--- src/rtl/neuron_mac_accumulator.sv ---
// rtl/neuron_mac_accumulator.sv - Q4.4 multiply-accumulate neuron stage with saturating valid/ready output
// Optional build macro: NEURON_MAC_ROUND_EN (round half up in FIN instead of floor truncation)
module neuron_mac_accumulator #(
   parameter int N_INPUTS  = 4,
   parameter int ACC_WIDTH = 20,
   parameter int FRAC      = 4
) (
   input  logic              clk,
   input  logic              rst,
   input  logic              in_valid,
   output logic              in_ready,
   input  logic signed [7:0] x,
   input  logic signed [7:0] w,
   input  logic signed [7:0] bias,
   output logic              out_valid,
   input  logic              out_ready,
   output logic signed [7:0] z_value
);

   typedef enum logic [1:0] {ACC, FIN, OUT} state_t;

   localparam logic [4:0]        LAST  = 5'(N_INPUTS - 1);
   localparam logic signed [7:0] Z_MAX = 8'sh7F;
   localparam logic signed [7:0] Z_MIN = 8'sh80;
`ifdef NEURON_MAC_ROUND_EN
   localparam logic signed [ACC_WIDTH:0] HALF = {{ACC_WIDTH{1'b0}}, 1'b1} <<< (FRAC - 1);
`endif

   state_t                      state;
   logic signed [ACC_WIDTH-1:0] acc;
   logic [4:0]                  count;
   logic signed [7:0]           bias_reg;

   logic signed [15:0]          product;
   logic signed [ACC_WIDTH-1:0] product_ext;
   logic signed [ACC_WIDTH:0]   bias_wide;
   logic signed [ACC_WIDTH:0]   sum;
   logic signed [ACC_WIDTH:0]   sum_adj;
   logic signed [ACC_WIDTH:0]   q;
   logic signed [7:0]           z_next;
   logic                        beat;

   assign in_ready    = (state == ACC);
   assign beat        = in_valid && in_ready;
   assign product     = x * w;
   assign product_ext = {{(ACC_WIDTH-16){product[15]}}, product};
   assign bias_wide   = {{(ACC_WIDTH-7){bias_reg[7]}}, bias_reg};

   // Final sum in Q.8, rescale to Q4.4 and clamp to the signed 8-bit range
   always_comb begin
      sum = {acc[ACC_WIDTH-1], acc} + (bias_wide <<< FRAC);
`ifdef NEURON_MAC_ROUND_EN
      sum_adj = sum + HALF;
`else
      sum_adj = sum;
`endif
      q = sum_adj >>> FRAC;
      if (!q[ACC_WIDTH] && (|q[ACC_WIDTH-1:7])) begin
         z_next = Z_MAX;
      end else if (q[ACC_WIDTH] && !(&q[ACC_WIDTH-1:7])) begin
         z_next = Z_MIN;
      end else begin
         z_next = q[7:0];
      end
   end

   // Accumulate beats, finalize once, then hold the result until downstream takes it
   always_ff @(posedge clk or negedge rst) begin
      if (!rst) begin
         state     <= ACC;
         acc       <= '0;
         count     <= '0;
         bias_reg  <= '0;
         z_value   <= '0;
         out_valid <= 1'b0;
      end else begin
         case (state)
            ACC: begin
               if (beat) begin
                  if (count == 5'd0) begin
                     bias_reg <= bias;
                     acc      <= product_ext;
                  end else begin
                     acc <= acc + product_ext;
                  end
                  if (count == LAST) begin
                     count <= '0;
                     state <= FIN;
                  end else begin
                     count <= count + 5'd1;
                  end
               end
            end
            FIN: begin
               z_value   <= z_next;
               out_valid <= 1'b1;
               state     <= OUT;
            end
            OUT: begin
               if (out_ready) begin
                  out_valid <= 1'b0;
                  acc       <= '0;
                  state     <= ACC;
               end
            end
            default: state <= ACC;
         endcase
      end
   end

endmodule

--- config.mk ---
export PLATFORM = asap7
export DESIGN_NAME = neuron_mac_accumulator
export DESIGN_NICKNAME = d
export VERILOG_FILES = /design/src/rtl/neuron_mac_accumulator.sv
export SDC_FILE = /design/constraint.sdc
export NUM_CORES = 1
export LEC_CHECK = 0
export BUFFER_PORTS_ARGS = -buffer_cell BUFx4_ASAP7_75t_R
export CORE_MARGIN = 1
export CORE_UTILIZATION = 41
export CORNER = BC
export DETAILED_ROUTE_END_ITERATION = 6
export PLACE_DENSITY_LB_ADDON = 0.1
export SETUP_SLACK_MARGIN = 15.0
export SYNTH_ARGS = -nofsm -noshare
export SYNTH_HDL_FRONTEND = slang
export SYNTH_SLANG_ARGS = --single-unit
--- constraint.sdc ---
# times in ps, capacitances in fF
create_clock -name clk -period 2050 [get_ports clk]
set_input_delay 307.5 -clock clk [delete_from_list [all_inputs] [get_ports clk]]
set_output_delay 307.5 -clock clk [all_outputs]
set_load 2 [all_outputs]
======== Word level (Yosys, flattened, before mapping) ========
Index checks and enable logic that the tools add are counted.
Widths: inputs -> output; s select.
operators by class
  add/sub/neg operators ................... 3
  multipliers ............................. 1
  divide/modulo/power cells ............... 0
  order comparisons ....................... 0
  eq/ne operators ......................... 6
  shift operators ......................... 0
  muxes and demuxes ....................... 13
  bitwise operators ....................... 0
  reduce and logical (&&, ||, !) cells .... 16
operators by type and width
  operator             number
  $mux 20              3
  $pmux 20 s2          1
  $add 20x12->21       1
  $add 20x16->20       1
  $mul 8x8->16         1
  $mux 8               2
  $reduce_and 10->1    1
  $reduce_or 10->1     1
  $reduce_and 3->1     3
  $mux 2               3
  $pmux 2 s3           1
  $add 5x1->5 const B  1
  $eq 5x2->1 const B   1
  $logic_not 5->1      1
  $mux 5               1
  $ne 2x1->1 const B   2
  $reduce_and 2->1     2
  $reduce_bool 2->1    2
  $logic_and 1x1->1    3
  $eq 2x1->1 const B   1
  $eq 2x2->1 const B   1
  $logic_not 1->1      2
  $logic_not 2->1      1
  $ne 2x2->1 const B   1
  other kinds (2)      2
storage, ports and cells
  register bits after elaboration ......... 44
  bits in latches ......................... 0
  RAM bits ................................ 0
  memory bits (read-only) ................. 0
  word-level logic and storage cells ...... 45
  memories ................................ 0

======== Depth between registers and ports, before layout ========
Gate-level depths: netlist (run 1).
  word-level depth ........................ 6
  gate-level depth with buffers ........... 24
  gate-level depth less buffers ........... 23

======== Worst setup path before layout (run 1) ========
Ideal clock, no wire load.
  path type ............................... input port to flip-flop
  from .................................... input x[0]
  to ...................................... register acc[16]
  setup time .............................. 5.6 ps
  arrival ................................. 881.4 ps
  required time ........................... 2044.4 ps
  path slack .............................. 1163.0 ps
  stages .................................. 23
  path through ............................ BUFx2 AND2x2 FAx1 INVx1 FAx1 XOR2x2 FAx1 INVx1 FAx1 INVx1 FAx1 FAx1 INVx1 FAx1 INVx1 MAJx2 OA221x2 AO211x2 AO21x1 OR3x2 AND4x2 OA211x2 OR3x2
on the way
  longest elaborated chain between the ends .. 5
RTL lines
  element                 line  source
  start: declaration      12    input logic signed [7:0] x,
  $mul 8x8->16 *          45    assign product = x * w;
  $add 20x16->20          84    acc <= acc + product_ext;
  $mux 20 *               80    if (count == 5'd0) begin
  $mux 20 *               79    if (beat) begin
  $pmux 20 s2 *           77    case (state)
  end signal: assignment  82    acc <= product_ext;
  end signal: assignment  84
  end: declaration        30    logic signed [ACC_WIDTH-1:0] acc;
Mark *: on every way between the ends. The rest lies on a longest branch, timed or not. The select of a mux whose other input is x is not followed.
A chain may end at the register's enable or synchronous reset.

======== Worst setup path in the final report (run 1) ========
  from .................................... input w[3]
  to ...................................... register acc[16]
on the way
  longest elaborated chain between the ends .. 5
RTL lines
  element             line  source
  start: declaration  13    input logic signed [7:0] w,
  $mul 8x8->16 *      45
  $add 20x16->20      84
  $mux 20 *           80
  $mux 20 *           79
  $pmux 20 s2 *       77
Marked as above.

==> results of run 1 <==
[worst min path at each step]
| stage | to | slack (ps) | cells after the start |
|---|---|---|---|
| 2_1_floorplan | acc[2] | 37 | 1 |
| 3_3_place_gp | acc[1] | 39 | 1 |
| 3_5_place_dp | acc[2] | 39 | 1 |
| 4_1_cts | acc[2] | 39 | 1 |
| 5_1_grt | acc[2] | 41 | 1 |
| 6_report | acc[1] | 40 | 1 |
[cell type report]
class | count | area [µm²]
clock inverter | 1 | 0.0875
tap | 108 | 3.15
clock buffer | 6 | 0.744
tie | 44 | 1.92
inverter | 116 | 5.09
sequential | 44 | 16.7
multi-input combinational | 536 | 66.2
fill | 1146 | 119
timing repair buffer | 37 | 3.78
[where the power goes]
part	switching [W]	internal, W	leakage (nW)
registers	0.0000283	0.0000568	5.08
clock network	0.0000109	0.00000947	0.674
logic	0.000234	0.000275	54.4
total	0.000273	0.000341	60.2
[routing by layer]
| metal | vias to the layer above | global-route usage | part of all wire |
|---|---|---|---|
| M7 | - | 0 | 0 |
| M1 | 2361 | - | - |
| M4 | 13 | 0.00742 | 0.045 |
| M6 | 0 | 0 | 0 |
| M5 | 0 | 0.0125 | 0.014 |
| M3 | 180 | 0.145 | 0.52 |
| M2 | 3476 | 0.169 | 0.42 |
[cell usage after synthesis (9+ instances only)]
| cell type | n | area share |
|---|---|---|
| BUFx2 | 34 | 0.027 |
| OR3x1 | 9 | 0.0086 |
| OA211x2 | 12 | 0.015 |
| AND4x1 | 18 | 0.020 |
| OAI21x1 | 17 | 0.022 |
| OAI22x1 | 11 | 0.018 |
| AOI21x1 | 10 | 0.013 |
| XOR2x2 | 13 | 0.023 |
| OR4x1 | 17 | 0.019 |
| FAx1 | 60 | 0.13 |
| OA21x2 | 31 | 0.035 |
| DFFASRHQNx1 | 44 | 0.18 |
| INVx1 | 115 | 0.055 |
| AND3x1 | 23 | 0.022 |
| NAND2x1 | 35 | 0.034 |
| AND2x2 | 67 | 0.064 |
| XNOR2x2 | 51 | 0.090 |
| MAJx2 | 12 | 0.017 |
| OR2x2 | 11 | 0.011 |
| AO21x1 | 41 | 0.039 |
| NOR2x1 | 36 | 0.034 |
[worst max-delay path, cell delays in order]
cell	delay [ps]
BUFx4	23
AND2x2	21
FAx1	15
INVx1	14
FAx1	49
XOR2x2	34
FAx1	48
INVx1	13
FAx1	38
INVx1	17
FAx1	60
FAx1	39
INVx1	15
FAx1	23
INVx1	12
MAJx2	24
OA221x2	25
AO211x2	17
AO21x1	18
OR3x2	32
AND4x2	20
OA211x2	22
OR3x2	23
[through the flow]
stage	hold slack, ps	area [µm²]	total power (W)
3_5_place_dp	39.2	96.8	0.000596
6_report	39.7	97.6	0.000615
2_1_floorplan	37.4	93.2	0.000564
4_1_cts	39.3	97.6	0.000617
3_3_place_gp	38.7	96.8	0.000592
5_1_grt	40.8	97.6	0.000642
[cell families (layout without fill, tap and decap cells)]
group	count (synthesis)	count (layout)	share of synthesized area
simple gates	242	242	0.250
buf+inv	158	160	0.0921
compound gates	157	157	0.209
fa+ha+maj	72	72	0.151
xor+xnor	65	65	0.114
flops	44	44	0.183
other cells	1	44	0.000479
==> flow_metrics.env, run 1 <==
export IMPL_clkTransAtPathRegs_ps=20
export IMPL_vias=6030
export IMPL_outcome="complete, no violations"
export IMPL_endpoint_kind="flip-flop"
export IMPL_grt_total_usage=0.0691
export IMPL_rsz0062_at_grt="no"
export IMPL_grt_max_degree=45
export IMPL_setup_violations=0
export IMPL_pre_cts_ws_ps=1127
export IMPL_r2r_end="z_value[2]"
export IMPL_hold_buffers=0
export IMPL_fin_nets=872
export IMPL_crit_path_start="w[3]"
export IMPL_drive_above_1_share=0.343
export IMPL_critPathKind="in2reg"
export IMPL_drt_pass1_iter_count=4
export IMPL_tightest_slew_ps=147
export IMPL_skew_ps=3.40
export IMPL_finalMaxSlewViolations=0
export IMPL_reg2reg_setup_slack_ps=1491
export IMPL_m4_length_um=70
export IMPL_clock_fmax_ghz=1.14
export IMPL_powerDensity_nw_per_um2=6290
export IMPL_ctsLongestPathBuffers=2
export IMPL_fin_crit_sh=0.428
export IMPL_htreeDepth=2
export IMPL_cts_tree="done"
export IMPL_endpoint="acc[16]"
export IMPL_ant_nets=0
export IMPL_numCtsBuffers=5
export IMPL_dp_cells=885
export IMPL_worst_slack_ps=1172
export IMPL_core_area_um2=217
export IMPL_drc=0
export IMPL_syn_avg_cell_area_um2=0.124
export IMPL_clock_sinks=44
export IMPL_fp_row_count=54
export IMPL_cp_arrival_ps=916
export IMPL_area_delta_synth_final_pct=6.91
export IMPL_first_global_vias=5818
export IMPL_die_area_um2=286
export IMPL_diodes=0
export IMPL_min_path_type="reg2reg"
export IMPL_io_pins=38
export IMPL_overflow=0
export IMPL_wl_m2_um=659
export IMPL_cap_violations=0
export IMPL_hold_violations=0
export IMPL_dpl_hpwl_um=1270
export IMPL_dieWidth_um=16.9
export IMPL_drt_initial_drc_count=160
export IMPL_routabilityCongestion=0.540
export IMPL_dominantRegCellSynth="DFFASRHQNx1"
export IMPL_insertion_delay_ps=43
export IMPL_leakage_nw=60.2
export IMPL_crit_required_ps=2088
export IMPL_start_util=0.422
export IMPL_ir_worst_vdd_mv=1.71
export IMPL_final_core_util=0.451
export IMPL_synth_seq_area_share=0.183
export IMPL_synthCells=739
export IMPL_tns_ps=0
export IMPL_cp_max_fo=12
export IMPL_r2r_start="acc[4]"
export IMPL_cts_setup_buffers=0
export IMPL_ys_seq_elements=44
export IMPL_wl_m3_um=814
export IMPL_io_buffers=37
export IMPL_grt_pass1_wl_um=2700
export IMPL_synth_cell_types=49
export IMPL_syn_area_um2=91.3
export IMPL_final_cell_mix="INVx1, AND2x2, FAx1"
export IMPL_worstSetupStartpointType="primary input"
export IMPL_min_period_ps=878
export IMPL_ff2ff_path_depth=21
export IMPL_largest_reg_flops=20
export IMPL_cts_root_buf="BUFx4"
export IMPL_synth_async_reset_ratio=1.00
export IMPL_routed_wirelength_um=1570
export IMPL_final_common_cell="INVx1"
export IMPL_min_from="acc[1]"
export IMPL_post_drt_via_cell_ratio=6.76
export IMPL_yosysWarningCount=1
export IMPL_wl_per_cell_um=1.76
export IMPL_finalNonFillerCells=892
export IMPL_relSlewSlack=0.539
export IMPL_die_h_um=16.9
export IMPL_cts_resized=0
Power figures use the tool's default switching activity.
==> inputs of run 2 (changes only) <==
clock period = 840 ps   (was 2050 ps; I/O delays follow)
==> run 2 against run 1 <==
Net effect: final area barely moved; global-route usage about the same; largest cell class unchanged; non-clock buffer count grew 1; setup slack lost 1000 ps.
==> flow_metrics.env, run 2 (synthesis results as in run 1) <==
export IMPL_outcome="complete, no violations"
export IMPL_grt_max_degree=45
export IMPL_r2r_start="acc[4]"
export IMPL_relSlewSlack=0.534
export IMPL_dieWidth_um=16.9
export IMPL_whs_path_depth=1
export IMPL_fp_row_count=54
export IMPL_critPathKind="in2reg"
export IMPL_leakage_nw=60.2
export IMPL_clkTransAtPathRegs_ps=23
export IMPL_final_cell_mix="INVx1, AND2x2, FAx1"
export IMPL_die_h_um=16.9
export IMPL_tns_ps=0
export IMPL_final_common_cell="INVx1"
export IMPL_cts_tree="done"
export IMPL_wl_per_cell_um=1.76
export IMPL_area_delta_synth_final_pct=6.96
export IMPL_endpoint_kind="flip-flop"
export IMPL_first_global_vias=5894
export IMPL_final_core_util=0.451
export IMPL_diodes=0
export IMPL_crit_path_start="w[3]"
export IMPL_drc=0
export IMPL_hold_violations=0
export IMPL_reg2reg_setup_slack_ps=282
export IMPL_pre_cts_ws_ps=98.7
export IMPL_largest_reg_flops=20
export IMPL_insertion_delay_ps=45
export IMPL_cp_max_fo=12
export IMPL_vias=6180
export IMPL_ff_latch_area_um2=16.7
export IMPL_min_period_ps=695
export IMPL_ctsLongestPathBuffers=2
export IMPL_htreeDepth=2
export IMPL_worstSetupStartpointType="primary input"
export IMPL_multiInputGateArea_um2=66.2
export IMPL_min_path_type="reg2reg"
export IMPL_endpoint="acc[16]"
export IMPL_wl_m3_um=809
export IMPL_skew_ps=3.77
export IMPL_ff2ff_path_depth=21
export IMPL_grt_total_usage=0.0691
export IMPL_drive_above_1_share=0.345
export IMPL_r2r_end="z_value[2]"
export IMPL_cts_setup_buffers=0
export IMPL_cts_root_buf="BUFx4"
export IMPL_wl_m2_um=667
export IMPL_rsz0062_at_grt="no"
export IMPL_cts_resized=0
export IMPL_setup_violations=0
export IMPL_ant_nets=0
export IMPL_core_area_um2=217
export IMPL_worst_slack_ps=145
export IMPL_finalMaxSlewViolations=0
export IMPL_die_area_um2=286
export IMPL_overflow=0
export IMPL_fin_crit_sh=0.827
export IMPL_crit_required_ps=881
export IMPL_numCtsBuffers=5
export IMPL_tightest_slew_ps=149
export IMPL_fillers=1130
export IMPL_cp_arrival_ps=736
export IMPL_grt_pass1_wl_um=2710
export IMPL_start_util=0.422
export IMPL_powerDensity_nw_per_um2=15400
export IMPL_drt_pass1_iter_count=4
export IMPL_m4_length_um=69
export IMPL_dpl_hpwl_um=1280
export IMPL_cap_violations=0
export IMPL_io_pins=38
export IMPL_clock_fmax_ghz=1.44
export IMPL_hold_buffers=0
export IMPL_routed_wirelength_um=1570
export IMPL_post_drt_via_cell_ratio=6.91
export IMPL_io_buffers=37
export IMPL_routabilityCongestion=0.541
export IMPL_fin_nets=873
export IMPL_ir_worst_vdd_mv=4.85
export IMPL_drt_initial_drc_count=132
export IMPL_clock_sinks=44
==> run 2: worst min-delay path by stage <==
stage,endpoint,slack (ps),start
4_1_cts,acc[1],40,acc[1]
3_5_place_dp,acc[1],40,acc[1]
3_3_place_gp,acc[1],39,acc[1]
6_report,acc[2],40,acc[2]
2_1_floorplan,acc[2],37,acc[2]
5_1_grt,acc[2],40,acc[2]
==> run 2: final cells by class <==
| class | count | area share |
|---|---|---|
| inverter | 116 | 0.0521 |
| timing repair buffer | 38 | 0.0396 |
| tie | 44 | 0.0197 |
| sequential | 44 | 0.171 |
| tap | 108 | 0.0322 |
| clock inverter | 3 | 0.00284 |
| clock buffer | 5 | 0.00522 |
| multi-input combinational | 536 | 0.678 |
==> run 2: layer usage <==
| layer | vias to the layer above | part of all wire | global-route usage |
|---|---|---|---|
| M1 | 2364 | - | - |
| M2 | 3610 | 0.42 | 0.167 |
| M3 | 189 | 0.51 | 0.146 |
| M4 | 17 | 0.044 | 0.00756 |
| M5 | 0 | 0.015 | 0.0127 |
| M6 | 0 | 0 | 0 |
| M7 | - | 0 | 0 |
==> run 2: power breakdown <==
group          internal [W]  switching, W   total, W
sequential         0.000139     0.0000693   0.000208
clock             0.0000170     0.0000303  0.0000473
combinational      0.000673      0.000572    0.00124
total              0.000828      0.000672    0.00150
==> run 2: per-stage QoR <==
step                instances  hold slack (ps)  total power [W]  instance area (µm²)
floorplan                 782             37.4          0.00138                 93.2
global placement          886             38.7          0.00145                 96.9
detailed placement        886             39.5          0.00146                 96.9
CTS                       894             39.7          0.00151                 97.7
global route              894             40.4          0.00157                 97.7
finish                    894             39.7          0.00150                 97.7
==> run 2: worst max-delay path, cell delays in order <==
cell and delay, ps:
BUFx4 23, AND2x2 21, FAx1 15, INVx1 14, FAx1 49, XOR2x2 34, FAx1 49, INVx1 13
FAx1 38, INVx1 17, FAx1 61, FAx1 39, INVx1 15, FAx1 23, INVx1 12, MAJx2 24
OA221x2 25, AO211x2 17, AO21x1 18, OR3x2 32, AND4x2 20, OA211x2 22, OR3x2 23
==> inputs of run 3 (changes only) <==
clock period = 690 ps   (was 840 ps; I/O delays follow)
==> run 3 against run 2 <==
Net effect: die area did not move; via count fell by 1.2%; sequential share of layout area fell by 0.19 points; utilization rose by 0.52 points; register-to-register slack got worse by 150 ps; global-route usage rose by 0.090 points; clock skew fell by 0.48 ps; total power rose by 23%; non-clock buffer count rose by 12; clock power rose by 27%; critical endpoint unchanged; largest cell class unchanged; highest routed layer unchanged.
==> flow_metrics.env, run 3 (synthesis results as in run 1) <==
export IMPL_area_delta_synth_final_pct=8.19
export IMPL_final_common_cell="INVx1"
export IMPL_hold_violations=0
export IMPL_min_period_ps=636
export IMPL_dp_cells=898
export IMPL_critPathMostFrequentCell="FAx1"
export IMPL_cts_tree="done"
export IMPL_setup_violations=0
export IMPL_routed_wirelength_um=1580
export IMPL_largest_reg_flops=20
export IMPL_rsz0062_at_grt="no"
export IMPL_r2r_end="z_value[6]"
export IMPL_finalNonFillerCells=906
export IMPL_cts_root_buf="BUFx4"
export IMPL_tightest_slew_ps=132
export IMPL_cp_max_fo=8
export IMPL_io_pins=38
export IMPL_min_from="acc[3]"
export IMPL_hold_buffers=0
export IMPL_finalMaxSlewViolations=0
export IMPL_cts_resized=0
export IMPL_skew_ps=3.29
export IMPL_cap_violations=0
export IMPL_wl_m3_um=815
export IMPL_min_path_type="reg2reg"
export IMPL_routabilityCongestion=0.546
export IMPL_cts_setup_buffers=0
export IMPL_wl_m2_um=660
export IMPL_drc=0
export IMPL_ant_nets=0
export IMPL_fp_row_count=54
export IMPL_critPathKind="in2reg"
export IMPL_crit_required_ps=730
export IMPL_pre_cts_ws_ps=5.58
export IMPL_slowest_delay_ps=85
export IMPL_m4_length_um=83
export IMPL_vias=6108
export IMPL_reg2reg_setup_slack_ps=132
export IMPL_powerDensity_nw_per_um2=18700
export IMPL_holdPathEnd="acc[3]"
export IMPL_fin_crit_sh=0.921
export IMPL_htreeDepth=2
export IMPL_die_h_um=16.9
export IMPL_worst_path_buf_inv=6
export IMPL_worstSetupStartpointType="primary input"
export IMPL_io_buffers=37
export IMPL_dieWidth_um=16.9
export IMPL_start_util=0.422
export IMPL_slowest_stage="FAx1"
export IMPL_cp_cell_sequence="BUFx4 -> NAND2x1 -> FAx1 -> XOR2x2 -> FAx1 -> INVx1 -> FAx1 -> INVx1 -> FAx1 -> BUFx3 -> FAx1 -> INVx1 -> FAx1 -> INVx1 -> MAJx2 -> OA221x2 -> AO211x2 -> AO21x1 -> OR3x2 -> AND4x2 -> OA211x2 -> OR3x2"
export IMPL_numCtsBuffers=5
export IMPL_post_drt_via_cell_ratio=6.74
export IMPL_grt_max_degree=45
export IMPL_relSlewSlack=0.587
export IMPL_ctsLongestPathBuffers=2
export IMPL_clkTransAtPathRegs_ps=21
export IMPL_drt_initial_drc_count=166
export IMPL_clock_sinks=44
export IMPL_ir_worst_vdd_mv=5.57
export IMPL_drt_pass1_iter_count=4
export IMPL_fillers=1162
export IMPL_dpl_hpwl_um=1300
export IMPL_topRoutingLayerUsed="M5"
export IMPL_diodes=0
export IMPL_cp_arrival_ps=676
export IMPL_final_cell_mix="INVx1, AND2x2, FAx1"
export IMPL_final_core_util=0.456
export IMPL_r2r_start="acc[4]"
export IMPL_whs_path_depth=1
export IMPL_drive_above_1_share=0.355
export IMPL_insertion_delay_ps=44
export IMPL_first_global_vias=5878
export IMPL_die_area_um2=286
export IMPL_grt_total_usage=0.0700
export IMPL_endpoint_kind="flip-flop"
export IMPL_wl_per_cell_um=1.75
export IMPL_overflow=0
export IMPL_crit_family="adder cells"
export IMPL_leakage_nw=61.1
export IMPL_clock_fmax_ghz=1.57
export IMPL_core_area_um2=217
export IMPL_fin_nets=885
export IMPL_tns_ps=0
export IMPL_outcome="complete, no violations"
export IMPL_grt_pass1_wl_um=2750
export IMPL_ff2ff_path_depth=21
export IMPL_worst_slack_ps=54.2
-- run 3: worst register-to-register path, stage delays in order (launching register included) --
cell	delay (ps)
DFFASRHQNx1	61
OR2x2	25
FAx1	15
INVx1	13
FAx1	22
FAx1	25
FAx1	27
FAx1	30
FAx1	35
INVx1	18
OR4x1	28
AO21x1	15
OA21x2	17
OR4x1	28
AO21x1	15
OA21x2	14
FAx1	47
OR4x1	31
OR4x1	26
OA21x2	25
OA21x2	21
AO21x1	14
-- run 3: power by group --
group	leakage [nW]	switching (W)	internal, W	total (W)
registers	5.08	0.0000842	0.000169	0.000253
clock network	0.663	0.0000341	0.0000258	0.0000599
logic	55.3	0.000701	0.000834	0.00153
-- run 3: layout make-up --
class / count / area (µm²) / area share
tap: 108 / 3.15 / 0.0319
timing repair buffer: 50 / 4.91 / 0.0497
inverter: 116 / 5.09 / 0.0515
clock buffer: 6 / 0.685 / 0.00694
multi-input combinational: 536 / 66.2 / 0.670
clock inverter: 2 / 0.175 / 0.00177
sequential: 44 / 16.7 / 0.169
tie: 44 / 1.92 / 0.0195
-- run 3: metrics by stage --
| stage | hold slack, ps | area, µm² | total power (W) |
|---|---|---|---|
| after detailed placement | 39.3 | 97.9 | 0.00180 |
| after CTS | 39.5 | 98.8 | 0.00186 |
| after global placement | 39.0 | 97.9 | 0.00178 |
| final | 39.3 | 98.8 | 0.00185 |
| after global routing | 40.1 | 98.8 | 0.00193 |
| after floorplan | 37.4 | 93.2 | 0.00168 |
-- run 3: how the worst max path moves through the flow --
| stage | startpoint | end | slack [ps] | cells past startpoint |
|---|---|---|---|---|
| floorplan | x[0] | acc[16] | 18 | 23 |
| global placement | x[4] | acc[16] | 14 | 23 |
| detailed placement | w[2] | acc[16] | 6 | 21 |
| CTS | w[2] | acc[16] | 52 | 21 |
| global route | w[1] | acc[16] | 25 | 23 |
| finish | w[2] | acc[16] | 54 | 22 |
-- run 3: routing by layer --
layer | up-vias | GRT usage
M1 | 2390 | -
M2 | 3496 | 0.170
M3 | 209 | 0.147
M4 | 13 | 0.00921
M5 | 0 | 0.0124
M6 | 0 | 0
M7 | - | 0
